File: src/rtl/fetch_stage.sv
// rtl/fetch_stage.sv - MIPS instruction-fetch stage with program counter and IF/ID pipeline register.
// Optional build macro: FETCH_DELAY_SLOT_EN (branch-delay-slot semantics on redirect).
module fetch_stage #(
    parameter logic [31:0] PC_RESET     = 32'h0040_0000,
    parameter logic [31:0] PC_INCREMENT = 32'h0000_0004,
    parameter logic [31:0] NOP_INSTR    = 32'h0000_0000
) (
    input  logic        clock,
    input  logic        reset,
    input  logic        stall_in,
    input  logic        redirect_in,
    input  logic [31:0] redirect_target_in,
    output logic [31:0] imem_addr_out,
    input  logic [31:0] imem_data_in,
    output logic [31:0] id_instr_out,
    output logic [31:0] id_pc_out,
    output logic [31:0] id_pc_plus4_out,
    output logic        id_valid_out
);

    logic [31:0] pc;
    logic [31:0] nextPc;
    logic        ifValid;
    logic        keepSlot;

    // The ROM is synchronous, so the address must be the PC we will hold next cycle.
    always_comb begin
        nextPc = pc + PC_INCREMENT;
        if (reset) begin
            nextPc = PC_RESET;
        end else if (redirect_in) begin
            nextPc = {redirect_target_in[31:2], 2'b00};
        end else if (stall_in || !ifValid) begin
            nextPc = pc;
        end
    end

    assign imem_addr_out = nextPc;

`ifdef FETCH_DELAY_SLOT_EN
    // The word already fetched at pc is the delay slot and must still reach decode.
    assign keepSlot = ifValid;
`else
    assign keepSlot = 1'b0;
`endif

    always_ff @(posedge clock) begin
        if (reset) begin
            pc              <= PC_RESET;
            ifValid         <= 1'b0;
            id_instr_out    <= NOP_INSTR;
            id_pc_out       <= PC_RESET;
            id_pc_plus4_out <= PC_RESET + PC_INCREMENT;
            id_valid_out    <= 1'b0;
        end else begin
            pc      <= nextPc;
            ifValid <= 1'b1;
            if (redirect_in && !keepSlot) begin
                id_instr_out <= NOP_INSTR;
                id_valid_out <= 1'b0;
            end else if (stall_in && !redirect_in) begin
                id_instr_out    <= id_instr_out;
                id_pc_out       <= id_pc_out;
                id_pc_plus4_out <= id_pc_plus4_out;
                id_valid_out    <= id_valid_out;
            end else if (!ifValid) begin
                id_instr_out <= NOP_INSTR;
                id_valid_out <= 1'b0;
            end else begin
                id_instr_out    <= imem_data_in;
                id_pc_out       <= pc;
                id_pc_plus4_out <= pc + PC_INCREMENT;
                id_valid_out    <= 1'b1;
            end
        end
    end

endmodule

File: config.mk
export PLATFORM = asap7
export DESIGN_NAME = fetch_stage
export DESIGN_NICKNAME = d
export VERILOG_FILES = /design/src/rtl/fetch_stage.sv
export SDC_FILE = /design/constraint.sdc
export NUM_CORES = 1
export LEC_CHECK = 0
export ABC_AREA = 1
export BUFFER_PORTS_ARGS = -buffer_cell BUFx2_ASAP7_75t_R
export CORE_MARGIN = 1
export CORE_UTILIZATION = 35
export CORNER = BC
export DETAILED_ROUTE_END_ITERATION = 8
export HOLD_SLACK_MARGIN = 8.0
export PLACE_DENSITY = 0.63
export SYNTH_ARGS = -nofsm -noshare
export SYNTH_HDL_FRONTEND = slang
export SYNTH_SLANG_ARGS = --single-unit
File: constraint.sdc
# times in ps, capacitances in fF
create_clock -name clock -period 350 [get_ports clock]
set_input_delay 52.5 -clock clock [delete_from_list [all_inputs] [get_ports clock]]
set_output_delay 52.5 -clock clock [all_outputs]
set_load 2 [all_outputs]
# After elaboration in Yosys (flattened, before gate mapping)
# Cells that the tools add are included.
op_classes:
  n_reduce_logical: 6
  mux: 6
  bitwise: 2
  addsub: 1
ops:
  columns: ["op", "count"]
  rows:
  - ["$mux 32", 4]
  - ["$add 32x3->32 const B", 1]
  - ["$reduce_and 3->1", 1]
  - ["$logic_not 1->1", 2]
  - ["$mux 1", 2]
  - ["$not 1->1", 2]
  - ["$reduce_or 2->1", 1]
  - ["$logic_and 1x1->1", 1]
  - ["$logic_or 1x1->1", 1]
word_totals:
  output_inout_bits: 129
  elab_cells: 21
  in_bits: 68
  reg_bits: 130

# Depth between registers and ports, before layout
# Gate-level depths: netlist of the first run.
logic_depth:
  depth_word: 5
  mapped_depth: 8
  mapped_depth_nobuf: 8

# Least setup slack after synthesis of the first run
# Ideal clock, no wire load.
synth_path:
  path_kind: "input to output"
  from: "input stall_in"
  to: "output imem_addr_out[20]"
  setup_slack_ps: 124.8
  path_buffers: 2
  arrival_ps: 172.7
  stages: 8
  cell_sequence: "BUFx3 -> NOR2x2 -> AND2x4 -> INVx2 -> BUFx3 -> NOR2x1 -> NAND2x1 -> AOI21x1"
synth_between:
  elab_chain_len: 4
synth_lines:
  columns: ["element", "line", "text"]
  rows:
  - ["start: declaration", "10", "input logic stall_in,"]
  - ["$logic_or 1x1->1", "33", "end else if (stall_in || !ifValid) begin"]
  - ["$mux 32", "33", null]
  - ["$mux 32", "31", "end else if (redirect_in) begin"]
  - ["$mux 32", "29", "if (reset) begin"]
  - ["end: declaration", "13", "output logic [31:0] imem_addr_out,"]
# No other way between the ends.

# Worst setup path after layout of the first run
layout_path:
  from: "register pc[2]"
  to: "output imem_addr_out[28]"
layout_between:
  elab_chain_len: 4
layout_lines:
  columns: ["element", "line", "text"]
  rows:
  - ["start: declaration", "21", "logic [31:0] pc;"]
  - ["start signal: assignment", "56", "pc <= nextPc;"]
  - ["$add 32x3->32", "28", "nextPc = pc + PC_INCREMENT;"]
  - ["$mux 32", "33", null]
  - ["$mux 32", "31", null]
  - ["$mux 32", "29", null]
# No other way between the ends.

==> metrics.txt, run 1 <==
status finished, final reports clean; setup violators final 0; Psw 0.399 mW; number of global-route vias before repair 6914; GRT Util Overall under 10%; critical-path maximum fanout 5; Resized cells post-CTS 0; CTS buffer count 17; Reg clk slew, reported paths about 12 ps; clock buffer depth 2; H-Tree Depth 4; Comb pwr share 13.4%; Worst Hold Class input port to flip-flop; ys async rst share 0%; Setup crit start kind flip-flop; FF+latch count, synth 128; kind of critical path flip-flop to output pin; required time of the worst setup path ~300 ps; crit path time final 323 ps; gr ovfl total 0; share of layout cells above drive strength 1 37.1%; Max Slew Vio Count 0; Die Y 18.5 um; Detailed Routing Iterations Pass 1 4; CP peak stage delay 50 ps; crit path DAT 270 ps; CTS root buf BUFx4; switching fraction of total power 26.1%; vias per std cell slightly below 7; Netlist cell types 25; Final ANT Viol Nets 0; Worst-Margin Slew around 150 ps; crit-path leading delay family simple AND/OR/NAND/NOR gates; Syn Nets 843; Worst setup EP type output pin; CTS Sinks 128; clock latency on the worst-skew pair 63 ps; unrepaired setup endpoints after global routing no; count leader, synth INVx1; DR WL/cell 2.09 um; leakage slightly above 70 nW; Pwr Density 12700 nW/um^2; clock share of power 47.8%; ys flop type DFFHQNx1; Diodes inserted 0; layout overhead on the synthesized area 25.7%; Fillers 1435; Worst slew margin between 50 and 60%; Row Count 60; worst vdd ir 4.91 mV; die width 18.5 um; worst clock skew roughly 4.4 ps; Post-Route WL 2330 um; DRC Markers 0; IO Port Bufs 194; Seq pwr share 38.9%; most used cell, CP NOR2x2; final hold slack 10.2 ps; Avg Inst Size Synth 0.123 um^2; Mapped Area about 96 um^2; global-route wire length before repair 3560 um; largest net degree at the start of global routing 99; worst path buffer plus inverter count 1; Synth Instances 775; synth top area cells DFFHQNx1 (39%), AOI21x1 (11%), OA21x2 (6.8%); Max Fclk 3100 MHz; max-cap violations 0; Post-Route Setup TNS 0 ps; Initial Util about 36%; Int Pwr 1.13 mW; CP cell instances NOR2x2 -> NAND2x2 -> NOR2x2 -> NAND2x2 -> NOR2x2 -> AOI21x1 -> NAND2x1 -> AOI21x1 -> BUFx2; Vias 7512; hpwl dp 1680 um; Slowest-stage cell, CP DFFHQNx1; Core Area 267 um^2; DRT iter0 DRCs 177; Finished Core Util 45.0%; Synth top cells by count INVx1 (134), DFFHQNx1 (128), AOI21x1 (94); sequential fraction of the synthesis area 39.1%; Synth top area share 39.1%; GPL Wtd Cong 0.538; period utilisation layout 92.3%; CTS tree done; # nets final 1052; yosys warns 1; Synth area leader DFFHQNx1; Final Hold Fails 0; # IOs between 150 and 200; die area 343 um^2
==> cells in the final DEF (no fill, tap or decap), drive strengths merged, types with 12 or more instances in the layout <==
master,instances
OA21,64
DFFHQN,128
AO32,32
AOI21,94
NAND2,64
OAI21,12
BUF,270
AO21,51
INV,141
AND3,35
NOR2,58
AOI22,30
==> path summary, 6_finish.rpt <==
path,startpoint,endpoint,slack [ps],cells after the start
setup / recovery,pc[2],imem_addr_out[28],27,9
hold / removal,redirect_target_in[28],pc[28],10,3
setup reg to reg,pc[2],id_pc_plus4_out[28],147,8
hold reg to reg,id_pc_out[1],id_pc_out[1],37,1
==> tightest hold or removal path, cell delays in order <==
cell	delay [ps]
BUFx2	12
AOI22x1	10
AOI21x1	8
==> logic make-up (layout without fill, tap and decap cells) <==
logic type	after synthesis	after routing	synth area share (%)
compound gates	285	285	33.3
buf+inv	192	414	10.6
simple gates	170	170	17.0
flops	128	128	39.1
==> power groups by stage <==
stage,combinational (mW),sequential (mW),clock (mW)
after floorplan,0.145,0.609,0
after global placement,0.195,0.611,0
after detailed placement,0.195,0.612,0
after CTS,0.201,0.595,0.739
after global routing,0.214,0.595,0.758
final,0.204,0.594,0.731
==> registers in the layout (all words and copies together) (netlist names) <==
signal	flops
id_instr_out	32
ifValid	1
pc	32
id_pc_out	32
id_pc_plus4_out	30
id_valid_out	1
==> area by class of cell <==
| class | instances | area [um^2] | area share [%] |
|---|---|---|---|
| Multi-Input combinational cell | 455 | 48.1 | 40.0 |
| Sequential cell | 128 | 37.3 | 31.1 |
| Timing Repair Buffer | 246 | 18.3 | 15.2 |
| Inverter | 136 | 5.99 | 4.99 |
| Clock buffer | 24 | 5.45 | 4.54 |
| Tap cell | 120 | 3.50 | 2.91 |
| Clock inverter | 8 | 1.49 | 1.24 |
==> layer usage <==
layer,GRT usage [%],wire length (um)
M2,19.4,988
M3,15.1,1050
M4,2.61,188
M5,2.82,104
M6,0,0
M7,0,0
==> metrics by stage <==
stage	power (mW)	setup slack [ps]	instances	instance area (um^2)
6_report	1.53	27.0	1117	120
4_1_cts	1.54	24.4	1099	119
3_5_place_dp	0.807	85.2	1046	110
5_1_grt	1.57	13.9	1117	120
2_1_floorplan	0.754	125	775	95.5
3_3_place_gp	0.806	85.0	1046	110
==> repair_timing <==
item | 4_1_cts | 5_1_grt
hold buffers | 21 | 18
endpoints found under the hold margin | 22 | 18
setup buffers | 0 | 0
(Power assumes the default switching activity.)
==> run 2: changes to the inputs <==
--- a/config.mk
+++ b/config.mk
@@ -6,7 +6,7 @@
 export NUM_CORES = 1
 export LEC_CHECK = 0
 export ABC_AREA = 1
-export BUFFER_PORTS_ARGS = -buffer_cell BUFx2_ASAP7_75t_R
+export BUFFER_PORTS_ARGS = -buffer_cell BUFx3_ASAP7_75t_R
 export CORE_MARGIN = 1
 export CORE_UTILIZATION = 35
 export CORNER = BC
==> metrics.txt, run 2 (synthesis results as in run 1) <==
commonest cells after routing, fill and taps aside BUFx3 (203), INVx1 (133), DFFHQNx1 (128), AOI21x1 (94), OA21x2 (64); setup violators final 0; clock latency on the worst-skew pair 62 ps; GR Util M3 15.2%; Post-Route WL between 2000 and 2500 um; Setup crit start kind flip-flop; Initial Util between 30% and 40%; required time of the worst setup path just under 300 ps; Worst setup EP type output pin; Max Slew Vio Count 0; post-route M2 wirelength about 1000 um; Core Area 267 um^2; commonest non-fill, non-tap cell in the layout BUFx3; die width 18.5 um; max-cap violations 0; Fillers 1388; Worst slew margin 50.4%; Setup WS post-layout ~15 ps; DRT iter0 DRCs 113; die area 343 um^2; DR WL/cell 2.10 um; global-route wire length before repair 3610 um; CP peak stage delay 46 ps; vias per std cell 6.70; Reg clk slew, reported paths 12 ps; layout overhead on the synthesized area 29.2%; CTS tree done; GPL Wtd Cong 0.548; GRT Util Overall under 10%; IO Port Bufs 194; M4 wire length 190 um; M2 global-route usage approximately 20%; worst vdd ir 5.07 mV; Diodes inserted 0; gr ovfl total 0; Worst Hold Class input port to flip-flop; Slowest-stage cell, CP DFFHQNx1; M3 wire len approximately 1100 um; CTS root buf BUFx4; CP cell instances NOR2x2 -> AND2x4 -> BUFx4f -> OA21x2 -> NAND2x1 -> AOI21x1 -> BUFx3; Worst Hold Depth 3; CTS buffer count 17; status finished, final reports clean; crit path DAT 282 ps; Final ANT Viol Nets 0; number of global-route vias before repair 6831; worst clock skew 3.88 ps; unrepaired setup endpoints after global routing no; critical-path maximum fanout 50; r2r worst-path depth 6; DRC Markers 0; Die Y 18.5 um; GR peak layer M2; CTS Sinks 128; kind of critical path flip-flop to output pin; Worst-Margin Slew 159 ps; # nets final 1060; Detailed Routing Iterations Pass 1 3; share of layout cells above drive strength 1 37.5%; hpwl dp 1710 um; # IOs ~200; Pwr Density 12400 nW/um^2; Row Count 60; Vias 7530; clock buffer depth 2; period utilisation layout 95.7%; H-Tree Depth 4; Max Fclk roughly 3000 MHz; largest net degree at the start of global routing a little under 100; pre-CTS setup slack between 50 and 60 ps; Final Hold Fails 0; leakage 76.4 nW; Top Registers id_instr_out: 32 flops, id_pc_out: 32 flops, pc: 32 flops; Post-Route Setup TNS 0 ps; GRT M4 Usage 2.69%; crit path time final 335 ps
[run 2: cell count changes in the layout (fill, tap and decap cells not counted)]
cell and change:
BUFx12 -1, BUFx2 -187, BUFx3 +192, BUFx4f +1
BUFx6f +1, INVx3 +1
[run 2: worst max-delay path, delay by kind of cell (launching register included)]
family | cells | cell delay, ps
AND/OR/NAND/NOR | 3 | 73
flip-flops | 1 | 46
buffers and inverters | 2 | 55
AO/OA/AOI/OAI | 2 | 36
[run 2: final cells by class]
type | count | area, um^2 | share of cell area (%)
Inverter | 136 | 5.99 | 4.86
Clock inverter | 9 | 1.56 | 1.26
Sequential cell | 128 | 37.3 | 30.2
Multi-Input combinational cell | 455 | 48.1 | 38.9
Timing Repair Buffer | 254 | 21.8 | 17.7
Clock buffer | 22 | 5.15 | 4.17
Tap cell | 120 | 3.50 | 2.84
[run 2: stage by stage]
step | hold WS, ps | cell area [um^2] | std cells | power, mW | util [%]
5_1_grt | 8.10 | 123 | 1124 | 1.56 | 46.2
6_report | 10.3 | 123 | 1124 | 1.52 | 46.2
3_3_place_gp | 36.1 | 113 | 1047 | 0.822 | 42.5
3_5_place_dp | 36.8 | 113 | 1047 | 0.823 | 42.5
4_1_cts | 8.04 | 122 | 1110 | 1.53 | 45.9
2_1_floorplan | 35.1 | 95.5 | 775 | 0.754 | -
[run 2: worst paths after layout]
kind | startpoint | to | slack [ps]
worst max-delay path | ifValid | imem_addr_out[27] | 15
worst min-delay path | imem_data_in[27] | id_instr_out[27] | 10
worst max register to register | ifValid | id_pc_out[2] | 128
worst min register to register | id_pc_out[2] | id_pc_out[2] | 37
[run 2: power by group]
part	internal (mW)	leakage, nW	switching (mW)
Clock	0.442	5.79	0.267
Combinational	0.104	49.8	0.118
Sequential	0.578	20.8	0.0161
[run 2: layer usage]
layer / vias up / share of wire [%]
M1: 3001 / -
M2: 4034 / 43
M3: 378 / 45
M4: 117 / 8.0
M5: 0 / 4.0
M6: 0 / 0
M7: - / 0
[run 2: timing repair]
item / 4_1_cts / 5_1_grt
resized for setup: 0 / 2
setup endpoints to repair: 0 / 19
setup buffers: 0 / 0
hold buffers: 32 / 14
endpoints found under the hold margin: 32 / 14
